[src/rtl/if_slice.sv]
// -----------------------------------------------------------------------------
// if_slice -- instruction fetch stage with IF/ID pipeline register
//
// Fetches one 16-bit instruction word per request from a variable-latency
// instruction memory and presents it to decode through the IF/ID register.
// The PC is a 16-bit word address that normally advances by one (wrapping).
//
// States:
//   FETCH : request outstanding at imem_addr (= PC), waiting for imem_valid
//   HOLD  : response captured while decode was stalled; waiting for release
//   KILL  : a redirect arrived while a response was still in flight; that
//           response is dropped before fetching from the new PC
//
// Ports:
//   clk          pipeline clock, rising edge
//   rst          asynchronous active-low reset
//   stall        decode stalled: hold PC and IF/ID
//   flush        load a bubble (instr 16'hF000, valid 0) into IF/ID
//   redirect     later stage resolved a taken branch/call/return
//   redirect_pc  word address of the redirect target
//   imem_req     fetch request for imem_addr
//   imem_addr    word address being fetched (the PC register)
//   imem_rdata   instruction word, qualified by imem_valid
//   imem_valid   single-cycle response strobe, one per request
//   PC_inc       IF/ID: fetched PC + 1
//   instr        IF/ID: fetched instruction or bubble 16'hF000
//   valid        IF/ID: holds a real instruction
//
// Optional feature (macro IF_CALL_EARLY_EN): an accepted instruction with
// opcode 4'hD redirects fetch immediately to {PC+1[15:12], instr[11:0]}.
// Without the macro the next PC is always PC+1.
// -----------------------------------------------------------------------------
module if_slice (
    input  logic        clk,
    input  logic        rst,
    input  logic        stall,
    input  logic        flush,
    input  logic        redirect,
    input  logic [15:0] redirect_pc,
    output logic        imem_req,
    output logic [15:0] imem_addr,
    input  logic [15:0] imem_rdata,
    input  logic        imem_valid,
    output logic [15:0] PC_inc,
    output logic [15:0] instr,
    output logic        valid
);

    localparam logic [15:0] BUBBLE = 16'hF000;

    typedef enum logic [1:0] {
        FETCH = 2'd0,
        HOLD  = 2'd1,
        KILL  = 2'd2
    } state_t;

    state_t      state, state_nxt;
    logic [15:0] pc, pc_nxt;
    logic [15:0] hold_buf, hold_buf_nxt;
    logic [15:0] pc_plus1;
    logic [15:0] load_word;
    logic [15:0] advance_pc;
    logic        accept;

    assign imem_addr = pc;

    always_comb begin
        pc_plus1  = pc + 16'd1;
        // The word entering IF/ID comes from the buffer when leaving HOLD,
        // otherwise straight from the memory response.
        load_word = (state == HOLD) ? hold_buf : imem_rdata;
`ifdef IF_CALL_EARLY_EN
        advance_pc = (load_word[15:12] == 4'hD) ? {pc_plus1[15:12], load_word[11:0]}
                                                : pc_plus1;
`else
        advance_pc = pc_plus1;
`endif

        state_nxt    = state;
        pc_nxt       = pc;
        hold_buf_nxt = hold_buf;
        accept       = 1'b0;
        imem_req     = 1'b0;

        case (state)
            FETCH: begin
                imem_req = 1'b1;
                if (redirect) begin
                    pc_nxt    = redirect_pc;
                    // A response arriving this very cycle closes the request;
                    // otherwise one is still in flight and must be dropped.
                    state_nxt = imem_valid ? FETCH : KILL;
                end else if (imem_valid) begin
                    if (stall) begin
                        hold_buf_nxt = imem_rdata;
                        state_nxt    = HOLD;
                    end else begin
                        accept = 1'b1;
                        pc_nxt = advance_pc;
                    end
                end
            end
            HOLD: begin
                if (redirect) begin
                    pc_nxt    = redirect_pc;
                    state_nxt = FETCH;
                end else if (!stall) begin
                    accept    = 1'b1;
                    pc_nxt    = advance_pc;
                    state_nxt = FETCH;
                end
            end
            KILL: begin
                // Further redirects only retarget the PC; the stale response
                // still has to be swallowed.
                if (redirect) begin
                    pc_nxt = redirect_pc;
                end
                if (imem_valid) begin
                    state_nxt = FETCH;
                end
            end
            default: begin
                state_nxt = FETCH;
            end
        endcase
    end

    always_ff @(posedge clk or negedge rst) begin
        if (!rst) begin
            state    <= FETCH;
            pc       <= 16'h0000;
            hold_buf <= 16'h0000;
        end else begin
            state    <= state_nxt;
            pc       <= pc_nxt;
            hold_buf <= hold_buf_nxt;
        end
    end

    // IF/ID register: flush beats both stall and a same-cycle accept.
    always_ff @(posedge clk or negedge rst) begin
        if (!rst) begin
            PC_inc <= 16'h0000;
            instr  <= BUBBLE;
            valid  <= 1'b0;
        end else if (flush) begin
            instr  <= BUBBLE;
            valid  <= 1'b0;
        end else if (accept) begin
            PC_inc <= pc_plus1;
            instr  <= load_word;
            valid  <= 1'b1;
        end
    end

endmodule

[config.mk]
export PLATFORM = asap7
export DESIGN_NAME = if_slice
export DESIGN_NICKNAME = d
export VERILOG_FILES = /design/src/rtl/if_slice.sv
export SDC_FILE = /design/constraint.sdc
export NUM_CORES = 1
export LEC_CHECK = 0
export ABC_AREA = 0
export BUFFER_PORTS_ARGS = -buffer_cell BUFx3_ASAP7_75t_R
export CAP_MARGIN = 40
export CORE_ASPECT_RATIO = 0.8
export CORE_MARGIN = 2
export CORE_UTILIZATION = 35
export CORNER = BC
export CTS_CLUSTER_DIAMETER = 5
export DETAILED_ROUTE_END_ITERATION = 16
export PLACE_DENSITY = 0.59
export REMOVE_ABC_BUFFERS = 1
export SYNTH_ARGS = -nofsm -noshare
export SYNTH_HDL_FRONTEND = slang
export SYNTH_SLANG_ARGS = --single-unit
[constraint.sdc]
# times in ps, capacitances in fF
create_clock -name clk -period 370 [get_ports clk]
set_input_delay 0 -clock clk [delete_from_list [all_inputs] [get_ports clk]]
set_output_delay 0 -clock clk [all_outputs]
set_load 1 [all_outputs]
# --- Word-level counts from Yosys, hierarchy flattened ---
# Index checks and enable logic that the tools add are counted.
classes:
  reduce_logical: 7
  n_bitwise: 2
  n_mux: 25
  eq_ne: 7
  add_sub_neg: 1
op_table:
  columns: ["operator", "count"]
  rows:
  - ["two-way mux 16 bit", 8]
  - ["case mux 16 bit (3 select lines)", 1]
  - ["adder 16 x 1 -> 16 bit (second input constant)", 1]
  - ["two-way mux 2 bit", 7]
  - ["inequality test 3 bit (second input constant)", 3]
  - ["AND reduction 4 bit", 2]
  - ["two-way mux 1 bit", 7]
  - ["case mux 2 bit (3 select lines)", 1]
  - ["inequality test 2 bit (second input constant)", 2]
  - ["AND reduction 3 bit", 1]
  - ["nonzero test 3 bit", 1]
  - ["equality test 2 x 1 -> 1 bit (second input constant)", 1]
  - ["equality test 2 bit (second input constant)", 1]
  - ["logical NOT 2 bit", 1]
  - ["NOT 1 bit", 2]
  - ["case mux 1 bit (2 select lines)", 1]
  - ["AND reduction 2 bit", 1]
  - ["nonzero test 2 bit", 1]
word_totals:
  ff_bits: 67
  out_inout_bits: 50
  word_cells: 48
  in_bits: 38

# --- Longest topological paths before layout ---
# Gate-level depths: netlist of run 1.
depth:
  depth_word: 6
  depth_mapped: 7
  depth_no_buf: 5

# --- Worst setup path after synthesis of run 1 ---
# Ideal clock, no wire load.
synth_path:
  path_type: "register to register"
  start: "register pc[1] (netlist: imem_addr[1])"
  end: "register pc[15] (netlist: imem_addr[15])"
  path_stages_with_launch: 7
  required_ps: 354.6
  synth_period_minus_slack_ps: 207.3
  setup_time_ps: 15.4
  arrival_time_ps: 191.8
  n_path_buf: 1
  path_slack_ps: 162.7
  path_cell_list: "DFFASRHQNx1 -> OR4x1 -> BUFx6f -> OR3x2 -> OR3x2 -> AO21x1 -> AOI22x1"
synth_between:
  elab_chain_len: 5
  word_cells_on_any_way: 6
  cone_classes: "1 x add/sub; 5 x mux"
synth_lines:
  columns: ["item", "line_no", "source"]
  rows:
  - ["start: declaration", "58", "logic [15:0] pc, pc_nxt;"]
  - ["start signal: assignment", "136", "pc <= pc_nxt;"]
  - ["adder 16 x 1 -> 16 bit (*)", "68", "pc_plus1 = pc + 16'd1;"]
  - ["two-way mux 16 bit (*)", "94, 107", null]
  - ["two-way mux 16 bit", "93", "end else if (imem_valid) begin"]
  - ["two-way mux 16 bit", "88", "if (redirect) begin"]
  - ["case mux 16 bit (3 select lines) (*)", "85", "case (state)"]
# Mark *: on every way between the ends. The rest lies on a longest branch, timed or not. The select of a mux whose other input is x is not followed.
# A chain may end at the register's enable or synchronous reset.

# --- Worst setup path after layout of run 1 ---
layout_path:
  start: "register pc[0] (netlist: imem_addr[0])"
  end: "register pc[15] (netlist: imem_addr[15])"
# The elaborated chain is that of the path after synthesis.

==> out/qor.txt, run 1 <==
Overall Power: 0.000877 W
clock network latency to the later pin of the worst-skew pair: 47 ps
max cap viols: 0
CTS Sinks: 67
synthesized area divided by synthesized cell count: 0.139 µm²
worst ir drop on vdd: 3.36 mV
critical path data arrival time: 278 ps
final-report setup violation count: 0
worst path setup slack after routing: 126 ps
top cell type's share of synthesized area: 0.479
total half-perimeter wirelength after legalization and detailed placement: 902 µm
detailed-route DRC error count: 0
status: finished clean
final routed wire length divided by cell count: 1.81 µm
Die Span Y: 15.0 µm
R2R Path End: imem_addr[15]$_DFFE_PN0P_
std cell rows: 40
cts hold-fix bufs: 123
sort of element at the start of the critical path: flip-flop
Final Cycle Share: 0.660
number of max-slew violations in the final report: 0
via count: 4,483
setup_tns: 0 ps
Die W: 17.8 µm
H-tree depth: 3
Worst Hold Path Cells: 6
clock buffer count from CTS: 9
setup slack, reg-to-reg: 126 ps
headroom to the max-slew limit: 0.633
worst min-delay path endpoint: imem_addr[12]$_DFFE_PN0P_
most used flip-flop cell after synthesis: DFFASRHQNx1_ASAP7_75t_R
overall global routing resource usage: 0.0603
count of cells resized by post-cts repair: 0
distinct cell type count after synthesis: 30
Buffers on Ports: 87
biggest fanout along the worst timing path: 10
number of vias per cell: 6.08
HP Start: redirect_pc[12]
clock edge transition at the registers on the reported setup and hold paths: 17 ps
pin slew with the least headroom to its limit: 118 ps
wire length of the first global-routing pass: 2120 µm
dominant cells by area after synthesis: DFFASRHQNx1_ASAP7_75t_R, AO21x1_ASAP7_75t_R, NOR2x1_ASAP7_75t_R
count of nets after finishing: 690
Max Clock Skew: 2.99 ps
most common cell in the netlist: DFFASRHQNx1_ASAP7_75t_R
final period demand of the worst path: 244 ps
1st-iter DRT viols: 121
total wire length: 1330 µm
DIE AREA: 266 µm²
critical path class: reg2reg
Clock Root Buffer: BUFx4_ASAP7_75t_R
Fillers: 817
number of post-CTS setup repair buffers: 0
Area Overhead vs Synth: 42.4%
area used by sequential logic in the layout: 25.4 µm²
via count of the first global-routing pass: 4,252
top post-synthesis cells by count: DFFASRHQNx1_ASAP7_75t_R, INVx1_ASAP7_75t_R, AO21x1_ASAP7_75t_R, NOR2x1_ASAP7_75t_R, OR3x1_ASAP7_75t_R
GRT overflow: 0
I/O pin total: 88
post-synthesis sequential element count: 67
largest net degree at the start of global routing: 48
starting utilization of the core area: 0.359
multi-input combinational cell area: 23.4 µm²
achievable clock frequency: 4090 MHz
share of layout cells above drive strength 1: 0.461
Syn Inst Count: 382
required time at the endpoint of the critical path: 404 ps
count of nets left with antenna violations after detail routing: 0
routability congestion estimate from global placement: 0.537
async set-or-reset flop fraction in the synthesized netlist: 1.00
leakage power: 38.7 nW
portion of the post-synthesis area used by sequential elements: 0.479
worst slack after detailed placement: 144 ps
type of destination of the critical path: flip-flop
CTS tree: done
power per cell area: 11,600 mW/mm²
ANT cells: 0
reg2reg path depth: 6
Floorplan Core Area: 148 µm²
unrepaired setup endpoints after global routing: no
beginning of the worst register-to-register path: imem_addr[0]$_DFFE_PN0P_
class of the most critical hold timing path: in2reg
Hold Vio Cnt, Final: 0
first-pass iteration count of the detailed router: 4
maximum buffer depth of the clock tree: 2
number of warning messages in the yosys log: 1
cell type with the highest aggregate area in the netlist: DFFASRHQNx1_ASAP7_75t_R
Post-Syn Area: 53.0 µm²
-- critical path: stages, from the launching register on --
cell and delay (ps):
DFFASRHQNx1_ASAP7_75t_R 61, OR4x1_ASAP7_75t_R 53, OR3x2_ASAP7_75t_R 39, OR3x2_ASAP7_75t_R 31, AO21x1_ASAP7_75t_R 18, AOI22x1_ASAP7_75t_R 10
BUFx2_ASAP7_75t_R 15
-- layer usage --
layer	wire [µm]	GRT usage	share of wire	vias up
M6	0	0	0	0
M7	0	0	0	-
M2	537	0.134	0.40	2449
M3	637	0.118	0.48	229
M1	-	-	-	1741
M4	100	0.0231	0.075	64
M5	57	0.0198	0.043	0
-- worst max-delay path by stage --
stage,end,cells past startpoint,start
6_report,imem_addr[15]$_DFFE_PN0P_,6,imem_addr[0]$_DFFE_PN0P_
5_1_grt,imem_addr[15]$_DFFE_PN0P_,6,imem_addr[0]$_DFFE_PN0P_
4_1_cts,imem_addr[15]$_DFFE_PN0P_,6,imem_addr[0]$_DFFE_PN0P_
3_5_place_dp,imem_addr[15]$_DFFE_PN0P_,5,imem_addr[0]$_DFFE_PN0P_
3_3_place_gp,imem_addr[15]$_DFFE_PN0P_,5,imem_addr[0]$_DFFE_PN0P_
2_1_floorplan,instr[0]$_DFFE_PN0P_,5,state[0]$_DFFE_PN0P_
-- per-stage QoR --
stage / cell area [µm²] / cells / util / hold WS, ps
floorplan: 54.1 / 426 / - / -25.8
global placement: 64.2 / 595 / 0.435 / 14.9
detailed placement: 64.6 / 596 / 0.438 / 5.30
CTS: 75.3 / 735 / 0.510 / -0.465
global route: 75.5 / 737 / 0.511 / 1.46
finish: 75.5 / 737 / 0.511 / 2.71
-- where the power goes --
| part | total (W) | switching, W | leakage (nW) | internal [W] |
|---|---|---|---|---|
| Combinational | 0.000320 | 0.000135 | 29.6 | 0.000186 |
| Clock | 0.000210 | 0.000108 | 1.44 | 0.000102 |
| Sequential | 0.000346 | 0.0000469 | 7.69 | 0.000299 |
| Total | 0.000877 | 0.000290 | 38.7 | 0.000587 |
-- flip-flops by register name, indices dropped and copies added, names as in the netlist --
register,count
valid,1
imem_addr,16
state,2
instr,16
PC_inc,16
hold_buf,16
-- cell families (layout without fill, tap and decap cells) --
logic type,after synthesis,after routing,share of synthesized area
XOR/XNOR,4,4,0.0127
flip-flops,67,67,0.479
AND/OR/NAND/NOR,127,127,0.214
other,1,67,0.000826
buffers and inverters,77,286,0.0784
AO/OA/AOI/OAI,106,106,0.215
-- layout make-up --
type,count,area share
repair buffers,215,0.228
tie cells,67,0.0388
multi-input cells,237,0.310
flip-flops and latches,67,0.337
well taps,80,0.0309
clock inverters,5,0.00541
inverters,55,0.0319
clock buffers,11,0.0184
-- placed cells by master, fill, tap and decap left out, drive strengths merged --
cell         n
OR5          1
BUF        226
NOR2        33
AOI21        3
NAND2       14
OAI22        1
OR2          7
XOR2         1
AND4         2
OR3         29
OA21        10
OA22         2
OA211       20
OAI21       16
AND2        25
INV         60
AO22         3
DFFASRHQN   67
XNOR2        3
AO221        1
OR4          5
AND3        11
TIEHI       67
AO21        42
AOI22        8
Power figures use the tool's default switching activity.
==> inputs of run 2 (changes only) <==
clock period = 254 ps   (was 370 ps; I/O delays follow)
==> run 2 against run 1 <==
Routed wire length grew 1.3%; register-to-register slack worse by 110 ps; cell area decreased by 0.25%; sequential cell count unchanged; final cell count unchanged; first-iteration DRC count decreased by 44%; die area unchanged; fmax rose by 3.6%.
==> out/qor.txt, run 2 (same netlist as run 1, synthesis figures left out) <==
leading cell types in the layout, fill and taps excluded: BUFx2_ASAP7_75t_R, BUFx3_ASAP7_75t_R, DFFASRHQNx1_ASAP7_75t_R, TIEHIx1_ASAP7_75t_R, INVx1_ASAP7_75t_R
Die W: 17.8 µm
critical path class: reg2reg
CTS tree: done
Net Sw Frac: 0.319
clock edge transition at the registers on the reported setup and hold paths: 16 ps
leakage power: 38.5 nW
count of cells resized by post-cts repair: 0
final routed wire length divided by cell count: 1.83 µm
total half-perimeter wirelength after legalization and detailed placement: 932 µm
max cap viols: 0
required time at the endpoint of the critical path: 288 ps
number of post-CTS setup repair buffers: 0
biggest fanout along the worst timing path: 10
sort of element at the start of the critical path: flip-flop
maximum buffer depth of the clock tree: 2
total wire length: 1350 µm
class of the most critical hold timing path: in2reg
1st-iter DRT viols: 68
Fillers: 831
delay of the slowest cell on the worst path: 53 ps
I/O pin total: 88
count of nets after finishing: 690
number of vias per cell: 6.11
setup_tns: 0 ps
part of the total power dissipated in combinational logic: 0.376
Area Overhead vs Synth: 42.1%
H-tree depth: 3
via count of the first global-routing pass: 4,175
Buffers on Ports: 87
wire length of the first global-routing pass: 2090 µm
unrepaired setup endpoints after global routing: no
library cell appearing most often on the critical path: OR3x2_ASAP7_75t_R
pin slew with the least headroom to its limit: 146 ps
clock buffer count from CTS: 9
Die Span Y: 15.0 µm
number of max-slew violations in the final report: 0
detailed-route DRC error count: 0
final-report setup violation count: 0
via count: 4,504
total net switching power: 0.000403 W
DIE AREA: 266 µm²
Floorplan Core Area: 148 µm²
clock network fraction of total power: 0.227
slowest library cell on the worst path: DFFASRHQNx1_ASAP7_75t_R
worst slack after detailed placement: 37.8 ps
ordered cell list for the critical path: OR4x1 -> OR3x2 -> OR3x2 -> AO21x1 -> AOI22x1 -> BUFx2
final period demand of the worst path: 236 ps
starting utilization of the core area: 0.359
critical path data arrival time: 269 ps
worst ir drop on vdd: 4.90 mV
area used by sequential logic in the layout: 25.4 µm²
worst path setup slack after routing: 18.3 ps
clock network latency to the later pin of the worst-skew pair: 47 ps
routability congestion estimate from global placement: 0.536
ANT cells: 0
share of layout cells above drive strength 1: 0.461
Hold Vio Cnt, Final: 0
largest net degree at the start of global routing: 39
CTS Sinks: 67
Clock Root Buffer: BUFx4_ASAP7_75t_R
std cell rows: 40
GRT overflow: 0
most frequent standard cell in the layout excluding fill and tap cells: BUFx2_ASAP7_75t_R
overall global routing resource usage: 0.0605
cts hold-fix bufs: 119
power per cell area: 16,800 mW/mm²
Final Cycle Share: 0.928
type of destination of the critical path: flip-flop
multi-input combinational cell area: 23.4 µm²
cell internal power dissipation: 0.000858 W
achievable clock frequency: 4240 MHz
share of power burned in registers: 0.397
headroom to the max-slew limit: 0.542
status: finished clean
first-pass iteration count of the detailed router: 4
Max Clock Skew: 2.58 ps
count of nets left with antenna violations after detail routing: 0
-- run 2: cell types whose count changed in the layout (fill, tap and decap cells not counted), sizes merged --
cell  before  now
INV       60   56
BUF      226  230
-- run 2: layer usage --
| metal | global-route usage | vias to the layer above | wire length, µm |
|---|---|---|---|
| M6 | 0 | 0 | 0 |
| M3 | 0.122 | 267 | 655 |
| M1 | - | 1740 | - |
| M5 | 0.0199 | 0 | 53 |
| M4 | 0.0221 | 62 | 120 |
| M7 | 0 | - | 0 |
| M2 | 0.131 | 2435 | 518 |
-- run 2: area by class of cell --
type | instances | area share
flip-flops and latches | 67 | 0.337
multi-input cells | 237 | 0.311
repair buffers | 215 | 0.228
tie cells | 67 | 0.0389
inverters | 55 | 0.0320
well taps | 80 | 0.0310
clock buffers | 15 | 0.0215
clock inverters | 1 | 0.000968
-- run 2: critical path: cells and delay by family (launching register included) --
family | cells | cell delay, ps
AOI/OAI and AO/OA | 2 | 29
and+or+nand+nor | 3 | 122
DFF | 1 | 53
buffers and inverters | 1 | 15
-- run 2: power by group through the flow --
stage,logic (W),clock network (W),registers (W)
global route,0.000499,0.000303,0.000505
finish,0.000474,0.000287,0.000501
CTS,0.000477,0.000294,0.000500
floorplan,0.000252,0,0.000505
global placement,0.000405,0,0.000507
detailed placement,0.000407,0,0.000509
-- run 2: per-stage QoR --
step                       util  instances  hold WS (ps)  total power, W  cell area [µm²]
after floorplan               -        426         -25.8        0.000757             54.1
after global placement    0.440        602          14.9        0.000912             64.9
after detailed placement  0.440        602          14.9        0.000916             64.9
after CTS                 0.510        737         0.129         0.00127             75.3
after global routing      0.510        737         0.152         0.00131             75.3
final                     0.510        737          1.95         0.00126             75.3
-- run 2: final timing paths --
check,from,end,slack [ps],depth (start not counted)
max,imem_addr[3]$_DFFE_PN0P_,imem_addr[15]$_DFFE_PN0P_,18,6
min,flush,instr[14]$_DFFE_PN1P_,2,5
max reg2reg,imem_addr[3]$_DFFE_PN0P_,imem_addr[15]$_DFFE_PN0P_,18,6
min reg2reg,PC_inc[13]$_DFFE_PN0P_,PC_inc[13]$_DFFE_PN0P_,38,1
max in group asynchronous,rst,instr[13]$_DFFE_PN1P_,163,5
min in group asynchronous,rst,PC_inc[13]$_DFFE_PN0P_,8,5
==> inputs of run 3 (changes only) <==
CORE_ASPECT_RATIO = default   (was 0.8)
==> run 3 against run 2 <==
Sequential cell count stayed put; setup slack gained 5.5 ps; utilization rose by 0.63 points; clock-buffer cell count is the same; critical path type unchanged; first-iteration DRC count is 46% higher; routed wire length down 2.2%; die area is 0.24% lower; clock skew is 0.14 ps higher.
==> out/qor.txt, run 3 (same netlist as run 1, synthesis figures left out) <==
status: finished clean
count of nets left with antenna violations after detail routing: 0
total half-perimeter wirelength after legalization and detailed placement: 902 µm
clock edge transition at the registers on the reported setup and hold paths: 15 ps
class of the most critical hold timing path: in2reg
setup_tns: 0 ps
share of layout cells above drive strength 1: 0.450
maximum buffer depth of the clock tree: 2
clock buffer count from CTS: 9
Design Area, Final: 74.9 µm²
DIE AREA: 266 µm²
CTS Sinks: 67
worst ir drop on vdd: 4.48 mV
most frequent standard cell in the layout excluding fill and tap cells: BUFx2_ASAP7_75t_R
leakage power: 38.2 nW
power per cell area: 17,400 mW/mm²
final-report setup violation count: 0
final routed wire length divided by cell count: 1.80 µm
first-pass iteration count of the detailed router: 3
overall global routing resource usage: 0.0614
routability congestion estimate from global placement: 0.542
ANT cells: 0
std cell rows: 44
CTS tree: done
wire length of the first global-routing pass: 2110 µm
max cap viols: 0
largest net degree at the start of global routing: 48
Die Span Y: 16.3 µm
leading cell types in the layout, fill and taps excluded: BUFx2_ASAP7_75t_R, BUFx3_ASAP7_75t_R, DFFASRHQNx1_ASAP7_75t_R, TIEHIx1_ASAP7_75t_R, INVx1_ASAP7_75t_R
total wire length: 1320 µm
headroom to the max-slew limit: 0.464
achievable clock frequency: 4350 MHz
unrepaired setup endpoints after global routing: no
starting utilization of the core area: 0.365
Final Cycle Share: 0.906
critical path data arrival time: 263 ps
clock network latency to the later pin of the worst-skew pair: 46 ps
critical path class: reg2reg
H-tree depth: 3
Clock Root Buffer: BUFx4_ASAP7_75t_R
Buffers on Ports: 87
sort of element at the start of the critical path: flip-flop
pin slew with the least headroom to its limit: 172 ps
Hold Vio Cnt, Final: 0
count of nets after finishing: 678
Area Overhead vs Synth: 41.3%
required time at the endpoint of the critical path: 287 ps
number of vias per cell: 6.07
detailed-route DRC error count: 0
via count of the first global-routing pass: 4,236
biggest fanout along the worst timing path: 19
Util after Layout: 0.516
Die W: 16.3 µm
1st-iter DRT viols: 99
cell area reported after detailed placement: 64.9 µm²
final period demand of the worst path: 230 ps
GRT overflow: 0
type of destination of the critical path: flip-flop
Floorplan Core Area: 145 µm²
via count: 4,443
Max Clock Skew: 2.72 ps
I/O pin total: 88
number of max-slew violations in the final report: 0
[run 3: area by class of cell]
cell class | count | area (µm²)
clock buffer | 15 | 2.03
multi-input combinational | 237 | 23.4
timing repair buffer | 203 | 16.2
sequential | 67 | 25.4
tap | 88 | 2.57
inverter | 55 | 2.41
tie | 67 | 2.93
fill | 817 | 70.1
[run 3: critical path: stages (launching register included)]
cell and delay, ps:
DFFASRHQNx1_ASAP7_75t_R 62, INVx1_ASAP7_75t_R 15, AO21x1_ASAP7_75t_R 56, OR2x2_ASAP7_75t_R 31, OAI21x1_ASAP7_75t_R 8, BUFx2_ASAP7_75t_R 16, AOI22x1_ASAP7_75t_R 9, BUFx2_ASAP7_75t_R 16
[run 3: per-layer routing]
layer / routed length (µm) / vias up / global-route usage
M2: 480 / 2411 / 0.130
M4: 106 / 71 / 0.0157
M3: 659 / 246 / 0.127
M6: 0 / 0 / 0
M1: - / 1715 / -
M5: 71 / 0 / 0.0261
M7: 0 / - / 0
[run 3: power by group]
part / internal, W / leakage (nW) / switching [W] / total [W]
Sequential: 0.000437 / 7.69 / 0.0000637 / 0.000500
Clock: 0.000198 / 1.67 / 0.000135 / 0.000334
Combinational: 0.000267 / 28.8 / 0.000200 / 0.000467
[run 3: path summary, 6_finish.rpt]
path	end	slack, ps	cells past startpoint	from
setup reg to reg	imem_addr[6]$_DFFE_PN0P_	24	7	state[1]$_DFFE_PN0P_
setup / recovery	imem_addr[6]$_DFFE_PN0P_	24	7	state[1]$_DFFE_PN0P_
min in group asynchronous	instr[15]$_DFFE_PN1P_	13	6	rst
max in group asynchronous	instr[8]$_DFFE_PN0P_	169	6	rst
hold reg to reg	PC_inc[13]$_DFFE_PN0P_	38	1	PC_inc[13]$_DFFE_PN0P_
hold / removal	instr[12]$_DFFE_PN1P_	0.7	5	flush
[run 3: timing repair]
| item | 4_1_cts | 5_1_grt |
|---|---|---|
| hold endpoints to repair | 92 | 4 |
| hold buffers | 107 | 2 |
| resized for setup | 0 | 0 |
| setup buffers | 0 | 0 |
[run 3: per-stage QoR]
step / power [W] / worst slack (ps) / hold WS (ps) / instances
after global placement: 0.000910 / 38.9 / 14.9 / 608
final: 0.00130 / 23.9 / 0.699 / 732
after detailed placement: 0.000913 / 35.4 / 15.0 / 608
after floorplan: 0.000757 / 27.2 / -25.8 / 426
after global routing: 0.00135 / 12.2 / 0.161 / 732
after CTS: 0.00131 / 26.6 / 0.111 / 730
